--- config.mk ---
export PLATFORM = asap7
export DESIGN_NAME = io_port_bridge
export DESIGN_NICKNAME = d
export VERILOG_FILES = /design/src/rtl/io_pkg.sv /design/src/rtl/sync_fifo.sv /design/src/rtl/io_port_bridge.sv
export SDC_FILE = /design/constraint.sdc
export NUM_CORES = 1
export LEC_CHECK = 0
export BUFFER_PORTS_ARGS = -buffer_cell BUFx4_ASAP7_75t_R
export CAP_MARGIN = 20
export CORE_ASPECT_RATIO = 1.1
export CORE_UTILIZATION = 30
export CORNER = BC
export DETAILED_ROUTE_END_ITERATION = 7
export PLACE_DENSITY = 0.59
export SYNTH_ARGS = -nofsm -noshare
export SYNTH_HDL_FRONTEND = slang
export SYNTH_HIERARCHICAL = 1
export SYNTH_MINIMUM_KEEP_SIZE = 0
export SYNTH_SLANG_ARGS = --single-unit
export TNS_END_PERCENT = 100
--- constraint.sdc ---
# times in ps, capacitances in fF
create_clock -name clk -period 410 [get_ports clk]
set_input_delay 82 -clock clk [delete_from_list [all_inputs] [get_ports clk]]
set_output_delay 82 -clock clk [all_outputs]
set_load 3 [all_outputs]
--- src/rtl/io_pkg.sv ---
// -----------------------------------------------------------------------------
// io_pkg
// Shared constants for the core-side inport/outport bridge.
//   DEFAULT_DATA_WIDTH : default word width of both ports
//   STATUS_WIDTH       : width of the status word seen by the core
//   *_LSB / *_BIT      : field positions inside the status word
//   sat_count2()       : clamps a FIFO occupancy to the 2-bit status field
// -----------------------------------------------------------------------------
package io_pkg;

    localparam int unsigned DEFAULT_DATA_WIDTH = 16;
    localparam int unsigned STATUS_WIDTH       = 16;

    localparam int unsigned TX_CNT_LSB = 0;
    localparam int unsigned RX_CNT_LSB = 2;
    localparam int unsigned TX_OVF_BIT = 4;
    localparam int unsigned RX_UNF_BIT = 5;

    // A full 4-deep FIFO reads back as 3 in the 2-bit field.
    function automatic logic [1:0] sat_count2(input int unsigned count);
        logic [1:0] res;
        if (count > 32'd3) begin
            res = 2'd3;
        end else begin
            res = 2'(count);
        end
        return res;
    endfunction

endpackage

--- src/rtl/sync_fifo.sv ---
// -----------------------------------------------------------------------------
// sync_fifo
// Single-clock first-word-fall-through FIFO.
//   clk, reset_n : clock, asynchronous active-low reset (empties the FIFO)
//   push, din    : write request and data; accepted when not full, or when
//                  full and a pop happens on the same edge
//   pop          : read request; ignored when empty
//   dout         : head word, 0 while empty
//   count        : occupancy, 0..DEPTH
//   full, empty  : occupancy flags
// Error policy (overflow/underflow) is the instantiating block's business.
// -----------------------------------------------------------------------------
module sync_fifo #(
    parameter int unsigned WIDTH = 16,
    parameter int unsigned DEPTH = 4,
    localparam int unsigned CNT_W = $clog2(DEPTH + 1)
) (
    input  logic             clk,
    input  logic             reset_n,
    input  logic             push,
    input  logic             pop,
    input  logic [WIDTH-1:0] din,
    output logic [WIDTH-1:0] dout,
    output logic [CNT_W-1:0] count,
    output logic             full,
    output logic             empty
);

    localparam int unsigned PTR_W = $clog2(DEPTH);

    logic [WIDTH-1:0] mem [DEPTH];
    logic [PTR_W-1:0] wr_ptr_q, wr_ptr_d;
    logic [PTR_W-1:0] rd_ptr_q, rd_ptr_d;
    logic [CNT_W-1:0] cnt_q, cnt_d;
    logic             do_push;
    logic             do_pop;

    assign full  = (cnt_q == CNT_W'(DEPTH));
    assign empty = (cnt_q == '0);
    assign count = cnt_q;

    assign do_pop  = pop & ~empty;
    // A pop frees the slot the push needs, so full-with-pop still accepts.
    assign do_push = push & (~full | do_pop);

    assign dout = empty ? '0 : mem[rd_ptr_q];

    always_comb begin
        wr_ptr_d = wr_ptr_q;
        rd_ptr_d = rd_ptr_q;
        cnt_d    = cnt_q;
        // DEPTH is a power of two, so pointers wrap by natural overflow.
        if (do_push) begin
            wr_ptr_d = wr_ptr_q + PTR_W'(1);
        end
        if (do_pop) begin
            rd_ptr_d = rd_ptr_q + PTR_W'(1);
        end
        unique case ({do_push, do_pop})
            2'b10:   cnt_d = cnt_q + CNT_W'(1);
            2'b01:   cnt_d = cnt_q - CNT_W'(1);
            default: cnt_d = cnt_q;
        endcase
    end

    always_ff @(posedge clk or negedge reset_n) begin
        if (!reset_n) begin
            wr_ptr_q <= '0;
            rd_ptr_q <= '0;
            cnt_q    <= '0;
        end else begin
            wr_ptr_q <= wr_ptr_d;
            rd_ptr_q <= rd_ptr_d;
            cnt_q    <= cnt_d;
        end
    end

    // Storage needs no reset: dout is masked while empty.
    always_ff @(posedge clk) begin
        if (do_push) begin
            mem[wr_ptr_q] <= din;
        end
    end

endmodule

--- src/rtl/io_port_bridge.sv ---
// -----------------------------------------------------------------------------
// io_port_bridge
// Peripheral-side end of the core's inport/outport interface.
//   clk, reset_n    : clock, asynchronous active-low reset
//   outport         : core output word, pushed into TX on r_outport
//   r_outport       : core output strobe
//   inport          : RX head word to the core (0 when empty)
//   r_inport        : core input strobe, pops the RX head
//   ext_out_data    : TX head word to the device (0 when empty)
//   ext_out_valid   : TX non-empty
//   ext_out_ready   : device accepts ext_out_data
//   ext_in_data     : word from the device
//   ext_in_valid    : device word valid
//   ext_in_ready    : RX not full
//   status          : {10'b0, rx_underflow, tx_overflow, rx_cnt[1:0], tx_cnt[1:0]}
//   err_clear       : clears both sticky error bits
// -----------------------------------------------------------------------------
module io_port_bridge
    import io_pkg::*;
#(
    parameter int unsigned DATA_WIDTH = DEFAULT_DATA_WIDTH,
    parameter int unsigned TX_DEPTH   = 4,
    parameter int unsigned RX_DEPTH   = 4
) (
    input  logic                    clk,
    input  logic                    reset_n,
    input  logic [DATA_WIDTH-1:0]   outport,
    input  logic                    r_outport,
    output logic [DATA_WIDTH-1:0]   inport,
    input  logic                    r_inport,
    output logic [DATA_WIDTH-1:0]   ext_out_data,
    output logic                    ext_out_valid,
    input  logic                    ext_out_ready,
    input  logic [DATA_WIDTH-1:0]   ext_in_data,
    input  logic                    ext_in_valid,
    output logic                    ext_in_ready,
    output logic [STATUS_WIDTH-1:0] status,
    input  logic                    err_clear
);

    localparam int unsigned TX_CNT_W = $clog2(TX_DEPTH + 1);
    localparam int unsigned RX_CNT_W = $clog2(RX_DEPTH + 1);

    logic [TX_CNT_W-1:0] tx_count;
    logic                tx_full;
    logic                tx_empty;
    logic                tx_pop;

    logic [RX_CNT_W-1:0] rx_count;
    logic                rx_full;
    logic                rx_empty;
    logic                rx_push;

    logic                tx_ovf_q, tx_ovf_d;
    logic                rx_unf_q, rx_unf_d;
    logic                tx_ovf_evt;
    logic                rx_unf_evt;

    // ---------------------------------------------------------------- TX path
    assign ext_out_valid = ~tx_empty;
    assign tx_pop        = ext_out_valid & ext_out_ready;

    sync_fifo #(
        .WIDTH (DATA_WIDTH),
        .DEPTH (TX_DEPTH)
    ) u_tx_fifo (
        .clk     (clk),
        .reset_n (reset_n),
        .push    (r_outport),
        .pop     (tx_pop),
        .din     (outport),
        .dout    (ext_out_data),
        .count   (tx_count),
        .full    (tx_full),
        .empty   (tx_empty)
    );

    // A push into a full FIFO is only lost when nothing drains on that edge.
    assign tx_ovf_evt = r_outport & tx_full & ~tx_pop;

    // ---------------------------------------------------------------- RX path
    // Ready comes from the registered count only, so a same-edge core pop
    // never opens a slot for the device.
    assign ext_in_ready = ~rx_full;
    assign rx_push      = ext_in_valid & ext_in_ready;

    sync_fifo #(
        .WIDTH (DATA_WIDTH),
        .DEPTH (RX_DEPTH)
    ) u_rx_fifo (
        .clk     (clk),
        .reset_n (reset_n),
        .push    (rx_push),
        .pop     (r_inport),
        .din     (ext_in_data),
        .dout    (inport),
        .count   (rx_count),
        .full    (rx_full),
        .empty   (rx_empty)
    );

    assign rx_unf_evt = r_inport & rx_empty;

    // ------------------------------------------------------------ error bits
    // An error event on the same edge as err_clear keeps the bit set.
    always_comb begin
        tx_ovf_d = tx_ovf_q;
        rx_unf_d = rx_unf_q;
        if (err_clear) begin
            tx_ovf_d = 1'b0;
            rx_unf_d = 1'b0;
        end
        if (tx_ovf_evt) begin
            tx_ovf_d = 1'b1;
        end
        if (rx_unf_evt) begin
            rx_unf_d = 1'b1;
        end
    end

    always_ff @(posedge clk or negedge reset_n) begin
        if (!reset_n) begin
            tx_ovf_q <= 1'b0;
            rx_unf_q <= 1'b0;
        end else begin
            tx_ovf_q <= tx_ovf_d;
            rx_unf_q <= rx_unf_d;
        end
    end

    // ---------------------------------------------------------------- status
    always_comb begin
        status                   = '0;
        status[TX_CNT_LSB +: 2]  = sat_count2(32'(tx_count));
        status[RX_CNT_LSB +: 2]  = sat_count2(32'(rx_count));
        status[TX_OVF_BIT]       = tx_ovf_q;
        status[RX_UNF_BIT]       = rx_unf_q;
    end

endmodule

==> out/qor.txt, run 1 <==
Final Critical Period - 350 ps
Die ar. - 427 um2
deepest clock path buffer count - 2
routed vias - 7,038
clock tree sinks - 144
grt ovf - 0
xor and xnor area share after synthesis - 0.0139
final setup fails - 0
die height - 21.6 um
combinational family with the most area after synthesis - compound AO/OA/AOI/OAI gates
worst min-delay path class - in -> async
gpl congestion - 0.515
hold slack final - 20.4 ps
Synth cell types - 41
FF+latch area - 43.4 um2
complex-gate fraction of the synthesized area - 0.266
cts repair resizes - 0
setup bufs post-CTS - 0
Final ANT Viol Nets - 0
critical path class - reg -> out
vias in the first global route - 6,543
RSZ-0062 raised after global routing - false
CTS Root Cell - BUFx4
M2 Routed Length - 925 um
Critical Path AT - 268 ps
FFs w/ async S/R, synth - 0.111
Initial Util - 0.303
relative slew slack - 0.606
H-tree lvl count - 4
port bufs - 78
Reg clk slew, reported paths - 14 ps
worst-margin pin slew - 126 ps
# diodes - 0
Setup Total Neg Slack - 0 ps
part of the Yosys area used for sequential elements - 0.415
status - finished clean
Clock Latency Late Sink - 65 ps
CP Capture Type - output pin
layout cell share with drive strength beyond 1 - 0.409
synth warn - 34
core box area - 345 um2
Synth Area per Inst - 0.128 um2
startpoint types - flop
mapped cell area - 105 um2
detailed-router iteration count before antenna repair - 5
post-synthesis simple-gate area fraction - 0.194
Final Cycle Share - 0.853
Avg WL per Cell - 2.09 um
Max Cap Viol - 0
Max Slew Vio Count - 0
Area Overhead vs Synth - 14.2%
fmax - 2860 MHz
VDD IR max - 4780 uV
Starting DRT DRC Count - 143
multi-input logic area - 49.5 um2
P_leak - 70.5 nW
total CTS buffers - 17
flops & latches, synth - 144
fin nets - 920
DRT Wirelength - 2170 um
Cells after Synth - 816
first-pass GRT wire length - 3350 um
cts-stage hold buffer count - 0
Detail Route M4 WL - 156 um
Total GRT Usage - 0.0626
DR DRC count - 0
crit path max fanout - 39
most used flip-flop cell after synthesis - DFFHQNx1
final count of hold timing violations - 0
Adder-Cell Fraction of Synth Area - 0
Die W - 19.8 um
Setup Skew - 5.16 ps
M3 Routed Length - 1030 um
WP data required - 328 ps
Top Ports - 89
Final HPWL DP - 1360 um
# rows - 72
CTS tree - done
Fillers - 1,604
pwr dens - 29,100 nW/um2
Top Layer Used - M5
largest net degree at the start of global routing - 50
DR vias/cell - 6.78
==> cell type report <==
cell class | instances | area share
Sequential cell | 144 | 0.363
Tap cell | 144 | 0.0352
Clock inverter | 13 | 0.0234
Multi-Input combinational cell | 493 | 0.415
Clock buffer | 19 | 0.0338
Timing Repair Buffer | 95 | 0.0796
Inverter | 104 | 0.0401
Tie cell | 26 | 0.00953
==> metal layers <==
layer / vias to the layer above / GRT usage
M2: 3873 / 0.144
M4: 61 / 0.0223
M6: 0 / 0
M1: 2810 / -
M3: 294 / 0.122
M5: 0 / 0.0170
M7: - / 0
==> flip-flops by register name, indices dropped and copies added, names as in the netlist <==
register / flops
u_rx_fifo/rd_ptr_q: 2
u_rx_fifo/wr_ptr_q: 2
rx_unf_q: 1
u_rx_fifo/mem: 64
u_tx_fifo/count: 3
u_rx_fifo/count: 3
u_tx_fifo/wr_ptr_q: 2
tx_ovf_q: 1
u_tx_fifo/mem: 64
u_tx_fifo/rd_ptr_q: 2
==> synth_stat cells (all sizes together), types with 2 or more instances <==
master	n	share of area
AND2	4	0.0045
AND3	59	0.050
AO21	68	0.062
AO211	2	0.0045
AO32	3	0.0033
AOI21	18	0.020
BUF	71	0.064
DFFASRHQN	16	0.058
DFFHQN	128	0.36
INV	104	0.046
NAND2	120	0.10
NAND3	2	0.0031
NOR2	5	0.0053
OA21	100	0.098
OA211	65	0.073
OAI21	2	0.0022
OR2	7	0.0059
OR3	23	0.019
OR4	2	0.0020
TIEHI	3	0.0013
XNOR2	8	0.012
==> placed cells by master (no fill, tap or decap), types with 3 or more instances in the layout <==
| cell | count |
|---|---|
| DFFHQNx1 | 128 |
| NAND2x1 | 116 |
| OA21x2 | 100 |
| INVx1 | 98 |
| BUFx4 | 79 |
| OA211x2 | 65 |
| AND3x1 | 58 |
| AO21x2 | 40 |
| AO21x1 | 28 |
| OR3x1 | 23 |
| AOI21x1 | 18 |
| BUFx10 | 16 |
| DFFASRHQNx1 | 16 |
| TIEHIx1 | 16 |
| BUFx3 | 16 |
| TIELOx1 | 10 |
| OR2x2 | 7 |
| XNOR2x2 | 7 |
| NAND2x2 | 4 |
| INVx6 | 4 |
| AO32x1 | 3 |
| CKINVDCx5p33 | 3 |
| INVx3 | 3 |
| NOR2x1 | 3 |
==> cells by family (layout without fill, tap and decap cells) <==
logic type | after synthesis | count (layout)
compound gates | 260 | 260
xor+xnor | 9 | 9
buf+inv | 175 | 231
flops | 144 | 144
other cells | 4 | 26
simple gates | 224 | 224
==> critical path, stage by stage (launching register included) <==
cell,delay [ps]
DFFASRHQNx1,77
BUFx6f,39
NAND2x1,17
OA211x2,21
OA21x2,17
BUFx4,20
==> through the flow <==
| step | power, W | setup slack (ps) | cells | instance area, um2 | util |
|---|---|---|---|---|---|
| floorplan | 0.00258 | 101 | 838 | 105 | - |
| global route | 0.00359 | 47.8 | 1038 | 119 | 0.346 |
| global placement | 0.00291 | 129 | 1006 | 113 | 0.326 |
| detailed placement | 0.00291 | 124 | 1006 | 113 | 0.326 |
| finish | 0.00347 | 60.4 | 1038 | 119 | 0.346 |
| CTS | 0.00349 | 60.4 | 1038 | 119 | 0.346 |
==> report_power, final <==
group	leakage [nW]	internal (W)	switching, W
Combinational	44.2	0.000942	0.000768
Sequential	21.0	0.000996	0.000184
Clock	5.23	0.000310	0.000269
==> final timing paths <==
kind                                              startpoint                                 to  slack, ps  cells past startpoint
min in group clk                              ext_in_data[3]      u_rx_fifo/mem[2][3]$_DFFE_PP_         38                      2
hold reg to reg                u_tx_fifo/mem[1][9]$_DFFE_PP_      u_tx_fifo/mem[1][9]$_DFFE_PP_         45                      2
max in group asynchronous                            reset_n  u_tx_fifo/wr_ptr_q[1]$_DFFE_PN0P_        373                      1
hold / removal                                       reset_n               tx_ovf_q$_DFFE_PN0P_         20                      1
setup / recovery           u_rx_fifo/rd_ptr_q[0]$_DFFE_PN0P_                         inport[14]         60                      5
setup reg to reg              u_tx_fifo/count[1]$_DFFE_PN0P_      u_tx_fifo/mem[3][4]$_DFFE_PP_        124                     10
Power figures use the tool's default switching activity.
==> inputs of run 2 (changes only) <==
- ABC_AREA: unset -> 1
- PLACE_DENSITY: 0.59 -> 0.6
- REMOVE_ABC_BUFFERS: unset -> 1
==> run 2 against run 1 <==
- critical path depth increased by 2
- die area decreased by 5.8%
- clock power increased by 3%
- largest cell class unchanged
- sequential power about the same
- combinational power increased by 6%
- non-clock buffer count decreased by 10
- total power increased by 3.3%
==> out/qor.txt, run 2 <==
final count of hold timing violations - 0 (unchanged)
port bufs - 78 (unchanged)
crit-path cells - BUFx3, INVx1, BUFx3, AO21x1, AO21x1, AOI21x1, BUFx4 (was BUFx6f, NAND2x1, OA211x2, OA21x2, BUFx4)
first-pass GRT wire length - 2920 um (was 3350 um)
crit path max fanout - 33 (was 39)
Final Cell Area - 112 um2 (was 119 um2)
Crit-path slowest cell - DFFASRHQNx1 (unchanged)
Top Ports - 89 (unchanged)
H-tree lvl count - 4 (unchanged)
Cells after Synth - 722 (was 816)
Initial Util - 0.306 (was 0.303)
hold slack final - 22.8 ps (was 20.4 ps)
DR vias/cell - 6.61 (was 6.78)
Clock Latency Late Sink - 62 ps (was 65 ps)
critical path class - reg -> out (unchanged)
register share of total power - 0.328 (was 0.340)
GR Util M2 - 0.130 (was 0.144)
Slowest Stage Delay on Critical Path - 39 ps (was 77 ps)
CP Capture Type - output pin (unchanged)
Critical Path AT - 266 ps (was 268 ps)
Synth cell types - 25 (was 41)
Crit path max-delay family - buffers and inverters (was flip-flops)
GR Util M4 - 0.0234 (was 0.0223)
detailed-router iteration count before antenna repair - 4 (was 5)
Die W - 19.2 um (was 19.8 um)
Final HPWL DP - 1160 um (was 1360 um)
layout cell share with drive strength beyond 1 - 0.360 (was 0.409)
Setup Skew - 3.95 ps (was 5.16 ps)
internal power - 0.00233 W (was 0.00225 W)
Adder-Cell Fraction of Synth Area - 0 (unchanged)
die height - 20.9 um (was 21.6 um)
clock share of power - 0.167 (about the same)
complex-gate fraction of the synthesized area - 0.301 (was 0.266)
DRT Wirelength - 1850 um (was 2170 um)
Fillers - 1,468 (was 1,604)
most common cell after layout, fill and taps aside - NAND2x1 (was DFFHQNx1)
Starting DRT DRC Count - 102 (was 143)
mapped cell area - 97.8 um2 (was 105 um2)
FFs w/ async S/R, synth - 0.111 (unchanged)
Final Critical Period - 348 ps (was 350 ps)
Max Cap Viol - 0 (unchanged)
WP data required - 328 ps (about the same)
startpoint types - flop (unchanged)
post-synth top area share - 0.382 (was 0.357)
multi-input logic area - 48.2 um2 (was 49.5 um2)
worst-margin pin slew - 132 ps (was 126 ps)
P_leak - 65.1 nW (was 70.5 nW)
fin nets - 831 (was 920)
most frequent cells in the layout - 140 x NAND2x1, 130 x OA21x2, 128 x AO21x1, 128 x DFFHQNx1, 79 x BUFx4 (was 128 x DFFHQNx1, 116 x NAND2x1, 100 x OA21x2)
Synth area leaders - DFFHQNx1 38%, OA21x2 14%, NAND2x1 13% (was DFFHQNx1 36%, OA21x2 9.8%, NAND2x1 9.7%)
cell taking the most area after synthesis - DFFHQNx1 (unchanged)
status - finished clean (unchanged)
Reg clk slew, reported paths - 12 ps (was 14 ps)
core box area - 320 um2 (was 345 um2)
DR DRC count - 0 (unchanged)
routed vias - 6,231 (was 7,038)
Synth Area per Inst - 0.135 um2 (was 0.128 um2)
Area Overhead vs Synth - 14.8% (was 14.2%)
Sw Share - 0.349 (was 0.352)
# rows - 69 (was 72)
FF+latch area - 43.4 um2 (unchanged)
CTS Root Cell - BUFx4 (unchanged)
fmax - 2870 MHz (was 2860 MHz)
cts repair resizes - 0 (unchanged)
deepest clock path buffer count - 2 (unchanged)
gpl congestion - 0.511 (was 0.515)
relative slew slack - 0.589 (was 0.606)
Final ANT Viol Nets - 0 (unchanged)
post-synthesis simple-gate area fraction - 0.174 (was 0.194)
Tot Pwr - 0.00358 W (was 0.00347 W)
Setup Total Neg Slack - 0 ps (unchanged)
worst min-delay path class - in -> async (unchanged)
Max Slew Vio Count - 0 (unchanged)
Largest regs - u_rx_fifo/mem: 64 flops, u_tx_fifo/mem: 64 flops (unchanged)
RSZ-0062 raised after global routing - false (unchanged)
most frequent cell after synthesis - NAND2x1 (was DFFHQNx1)
GR Util M3 - 0.111 (was 0.122)
Avg WL per Cell - 1.97 um (was 2.09 um)
Final Cycle Share - 0.849 (was 0.853)
Post-synth top cells - 140 x NAND2x1, 130 x OA21x2, 128 x AO21x1, 128 x DFFHQNx1, 37 x AOI21x1 (was 128 x DFFHQNx1, 116 x NAND2x1, 100 x OA21x2)
busiest grt layer - M2 (unchanged)
clock tree sinks - 144 (unchanged)
pwr dens - 31,900 nW/um2 (was 29,100 nW/um2)
vias in the first global route - 5,758 (was 6,543)
setup bufs post-CTS - 0 (unchanged)
most used flip-flop cell after synthesis - DFFHQNx1 (unchanged)
VDD IR max - 5270 uV (was 4780 uV)
largest net degree at the start of global routing - 34 (was 50)
part of the Yosys area used for sequential elements - 0.444 (was 0.415)
Net Switching - 0.00125 W (was 0.00122 W)
Logic pwr share - 0.505 (was 0.493)
Die ar. - 402 um2 (was 427 um2)
Total GRT Usage - 0.0573 (was 0.0626)
combinational family with the most area after synthesis - compound AO/OA/AOI/OAI gates (unchanged)
final setup fails - 0 (unchanged)
cts-stage hold buffer count - 0 (unchanged)
CTS tree - done (unchanged)
placed standard-cell area - 106 um2 (was 113 um2)
flops & latches, synth - 144 (unchanged)
# diodes - 0 (unchanged)
pre-CTS WS - 119 ps (was 124 ps)
worst path bufs/invs - 4 (was 2)
worst setup margin - 61.9 ps (was 60.4 ps)
synth warn - 34 (unchanged)
total CTS buffers - 17 (unchanged)
grt ovf - 0 (unchanged)
xor and xnor area share after synthesis - 0.0180 (was 0.0139)
## run 2: cell count changes after synthesis, sizes merged, moves of 5 or more
cell	previous run	this run
AND3	59	1
NAND2	120	151
OR3	23	0
AO21	68	128
NOR2	5	13
AOI21	18	37
BUF	71	56
AND2	4	9
INV	104	24
XNOR2	8	0
XOR2	1	11
OA21	100	130
OA211	65	0
## run 2: logic make-up (layout without fill, tap and decap cells)
kind of cell / count (synthesis) / count (layout)
flops: 144 / 144
buf+inv: 80 / 141
other cells: 4 / 26
compound gates: 301 / 301
xor+xnor: 11 / 11
simple gates: 182 / 182
## run 2: routing by layer
metal  part of all wire  wire length (um)
M7                    0                 0
M6                    0                 0
M5                0.023                43
M4                0.067               124
M3                 0.48               886
M2                 0.43               800
## run 2: layout make-up
type,instances,share of cell area
clock buffers,26,0.0484
tie cells,26,0.0101
repair buffers,85,0.0763
multi-input cells,494,0.429
inverters,24,0.00986
clock inverters,6,0.00389
well taps,138,0.0358
flip-flops and latches,144,0.386
## run 2: per-stage QoR
| step | cells | utilization |
|---|---|---|
| final | 943 | 0.351 |
| after global routing | 943 | 0.351 |
| after CTS | 943 | 0.351 |
| after detailed placement | 911 | 0.333 |
| after floorplan | 688 | - |
| after global placement | 911 | 0.333 |
## run 2: power groups by stage
stage | Sequential (W) | Combinational [W] | Clock (W)
finish | 0.00118 | 0.00181 | 0.000597
global placement | 0.00119 | 0.00181 | 0
CTS | 0.00118 | 0.00183 | 0.000604
floorplan | 0.00122 | 0.00137 | 0
detailed placement | 0.00119 | 0.00182 | 0
global route | 0.00119 | 0.00190 | 0.000620
## run 2: worst paths after layout
kind,startpoint,end,slack [ps],cells past startpoint
max,u_tx_fifo/rd_ptr_q[1]$_DFFE_PN0P_,ext_out_data[11],62,7
min,reset_n,u_rx_fifo/count[2]$_DFFE_PN0P_,23,1
max reg2reg,u_tx_fifo/count[2]$_DFFE_PN0P_,u_tx_fifo/mem[2][14]$_DFFE_PP_,115,8
min reg2reg,rx_unf_q$_DFFE_PN0P_,rx_unf_q$_DFFE_PN0P_,38,1
max in group asynchronous,reset_n,u_tx_fifo/rd_ptr_q[1]$_DFFE_PN0P_,370,1
min in group clk,err_clear,rx_unf_q$_DFFE_PN0P_,29,2
==> inputs of run 3 (changes only) <==
- PLACE_DENSITY: 0.6 -> 0.61
- clock period: 410 -> 300 ps (I/O delays scaled with it)
==> run 3 against run 2 <==
- clock skew grew 0.24 ps
- global-route usage grew 0.11 points
- setup slack lost 50 ps
- total power grew 37%
- count of clock-buffer cells in the layout shrank 2
==> out/qor.txt, run 3 (same netlist as run 2, synthesis figures left out) <==
WP data required - 240 ps (was 328 ps)
DR vias/cell - 6.55 (was 6.61)
VDD IR max - 7490 uV (was 5270 uV)
detailed-router iteration count before antenna repair - 2 (was 4)
Final Critical Period - 288 ps
Total GRT Usage - 0.0584 (was 0.0573)
fmax - 3470 MHz
Final Non-Filler Cells - 966 (was 943)
first-pass GRT wire length - 2980 um (was 2920 um)
placed standard-cell area - 108 um2 (was 106 um2)
P_leak - 67.9 nW (was 65.1 nW)
fin util - 0.358 (was 0.351)
largest net degree at the start of global routing - 34 (unchanged)
DR DRC count - 0 (unchanged)
Clock Latency Late Sink - 63 ps (was 62 ps)
layout cell share with drive strength beyond 1 - 0.379 (was 0.360)
gpl congestion - 0.518 (was 0.511)
Avg WL per Cell - 1.94 um (was 1.97 um)
fin nets - 854 (was 831)
FF-to-FF Start - u_rx_fifo/count[0]$_DFFE_PN0P_ (was u_tx_fifo/count[2]$_DFFE_PN0P_)
Final ANT Viol Nets - 0 (unchanged)
deepest clock path buffer count - 2 (unchanged)
Final Cell Area - 114 um2 (was 112 um2)
Top Ports - 89 (unchanged)
routed vias - 6,323 (was 6,231)
CTS tree - done (unchanged)
core box area - 320 um2 (unchanged)
startpoint types - flop (unchanged)
CP Capture Type - output pin (unchanged)
Die ar. - 402 um2 (unchanged)
vias in the first global route - 5,788 (was 5,758)
final setup fails - 0 (unchanged)
r2r setup slk - 35 ps (was 115 ps)
grt ovf - 0 (unchanged)
# diodes - 0 (unchanged)
clock tree sinks - 144 (unchanged)
hold path depth - 2
CTS Root Cell - BUFx4 (unchanged)
Largest regs - u_rx_fifo/mem: 64 flops, u_tx_fifo/mem: 64 flops (unchanged)
Area Overhead vs Synth - 17.0% (was 14.8%)
Max Slew Vio Count - 0 (unchanged)
Starting DRT DRC Count - 80 (was 102)
worst-margin pin slew - 94.8 ps (was 132 ps)
Critical Path AT - 228 ps (was 266 ps)
RSZ-0062 raised after global routing - false (unchanged)
WHS Endpoint - rx_unf_q$_DFFE_PN0P_
hold slack final - 7.95 ps (was 22.8 ps)
Initial Util - 0.306 (unchanged)
critical path class - reg -> out (unchanged)
worst min-delay path class - in -> reg (was in -> async)
Fillers - 1,473 (was 1,468)
most frequent cells in the layout - 140 x NAND2x1, 130 x OA21x2, 128 x AO21x1, 128 x DFFHQNx1, 80 x BUFx4 (was 140 x NAND2x1, 130 x OA21x2, 128 x AO21x1, 128 x DFFHQNx1, 79 x BUFx4)
total CTS buffers - 17 (unchanged)
Hold Path Origin - err_clear
# rows - 69 (unchanged)
most common cell after layout, fill and taps aside - NAND2x1 (unchanged)
Final HPWL DP - 1250 um (was 1160 um)
Placed Instances - 926 (was 911)
status - finished clean (unchanged)
H-tree lvl count - 4 (unchanged)
DRT Wirelength - 1880 um (was 1850 um)
pwr dens - 42,800 nW/um2 (was 31,900 nW/um2)
reg-to-reg endpoint - u_rx_fifo/mem[1][11]$_DFFE_PP_ (was u_tx_fifo/mem[2][14]$_DFFE_PP_)
Max Cap Viol - 0 (unchanged)
final count of hold timing violations - 0 (unchanged)
Final Cycle Share - 0.960
port bufs - 78 (unchanged)
worst reg2reg path depth - 11 (was 8)
relative slew slack - 0.704 (was 0.589)
die height - 20.9 um (unchanged)
Reg clk slew, reported paths - 12 ps (about the same)
Setup Skew - 4.19 ps (was 3.95 ps)
crit path max fanout - 26 (was 33)
Die W - 19.2 um (unchanged)
==> run 3: final cells by class <==
cell class | instances | area [um2] | share of cell area
Tap cell | 138 | 4.02 | 0.0352
Sequential cell | 144 | 43.4 | 0.379
Tie cell | 26 | 1.14 | 0.00994
Timing Repair Buffer | 108 | 11.1 | 0.0972
Clock buffer | 24 | 4.84 | 0.0423
Multi-Input combinational cell | 494 | 48.2 | 0.421
Clock inverter | 8 | 0.554 | 0.00484
Inverter | 24 | 1.14 | 0.00994
==> run 3: power breakdown <==
group	leakage (nW)	switching [W]	total, W	internal (W)
combinational	42.9	0.00117	0.00254	0.00136
sequential	20.0	0.000251	0.00161	0.00136
clock	4.96	0.000295	0.000756	0.000461
==> run 3: what timing repair did <==
item | 4_1_cts | 5_1_grt
gates resized for setup | 1 | 2
pin swaps | 0 | 2
setup endpoints to repair | 17 | 30
endpoints found under the hold margin | 1 | 0
setup buffers | 1 | 6
hold buffers | 1 | 0
==> run 3: per-stage QoR <==
stage	power (W)	setup TNS, ps	setup WS (ps)
finish	0.00490	0	12.1
global route	0.00508	0	2.72
CTS	0.00492	0	0.756
detailed placement	0.00416	0	20.5
global placement	0.00416	0	23.5
floorplan	0.00354	-2069	-28.7
==> run 3: layer usage <==
metal / vias up / wire [um] / global-route usage
M1: 2562 / - / -
M2: 3448 / 812 / 0.140
M3: 258 / 873 / 0.109
M4: 55 / 136 / 0.0211
M5: 0 / 55 / 0.0165
M6: 0 / 0 / 0
M7: - / 0 / 0
==> run 3: worst max path at each step <==
| stage | endpoint | from | slack [ps] |
|---|---|---|---|
| floorplan | u_tx_fifo/mem[2][0]$_DFFE_PP_ | u_tx_fifo/count[2]$_DFFE_PN0P_ | -29 |
| global placement | u_tx_fifo/mem[0][0]$_DFFE_PP_ | u_tx_fifo/count[0]$_DFFE_PN0P_ | 24 |
| detailed placement | u_tx_fifo/mem[0][0]$_DFFE_PP_ | u_tx_fifo/count[0]$_DFFE_PN0P_ | 20 |
| CTS | ext_out_data[9] | u_tx_fifo/count[1]$_DFFE_PN0P_ | 0.8 |
| global route | ext_out_data[11] | u_tx_fifo/count[1]$_DFFE_PN0P_ | 3 |
| finish | ext_out_data[9] | u_tx_fifo/rd_ptr_q[1]$_DFFE_PN0P_ | 12 |
==> run 3: worst max-delay path: stages, from the launching register on <==
cell         delay [ps]
DFFASRHQNx1          46
INVx2                17
BUFx6f               22
AO21x1               22
AO21x1               17
AOI21x1              10
BUFx4                23
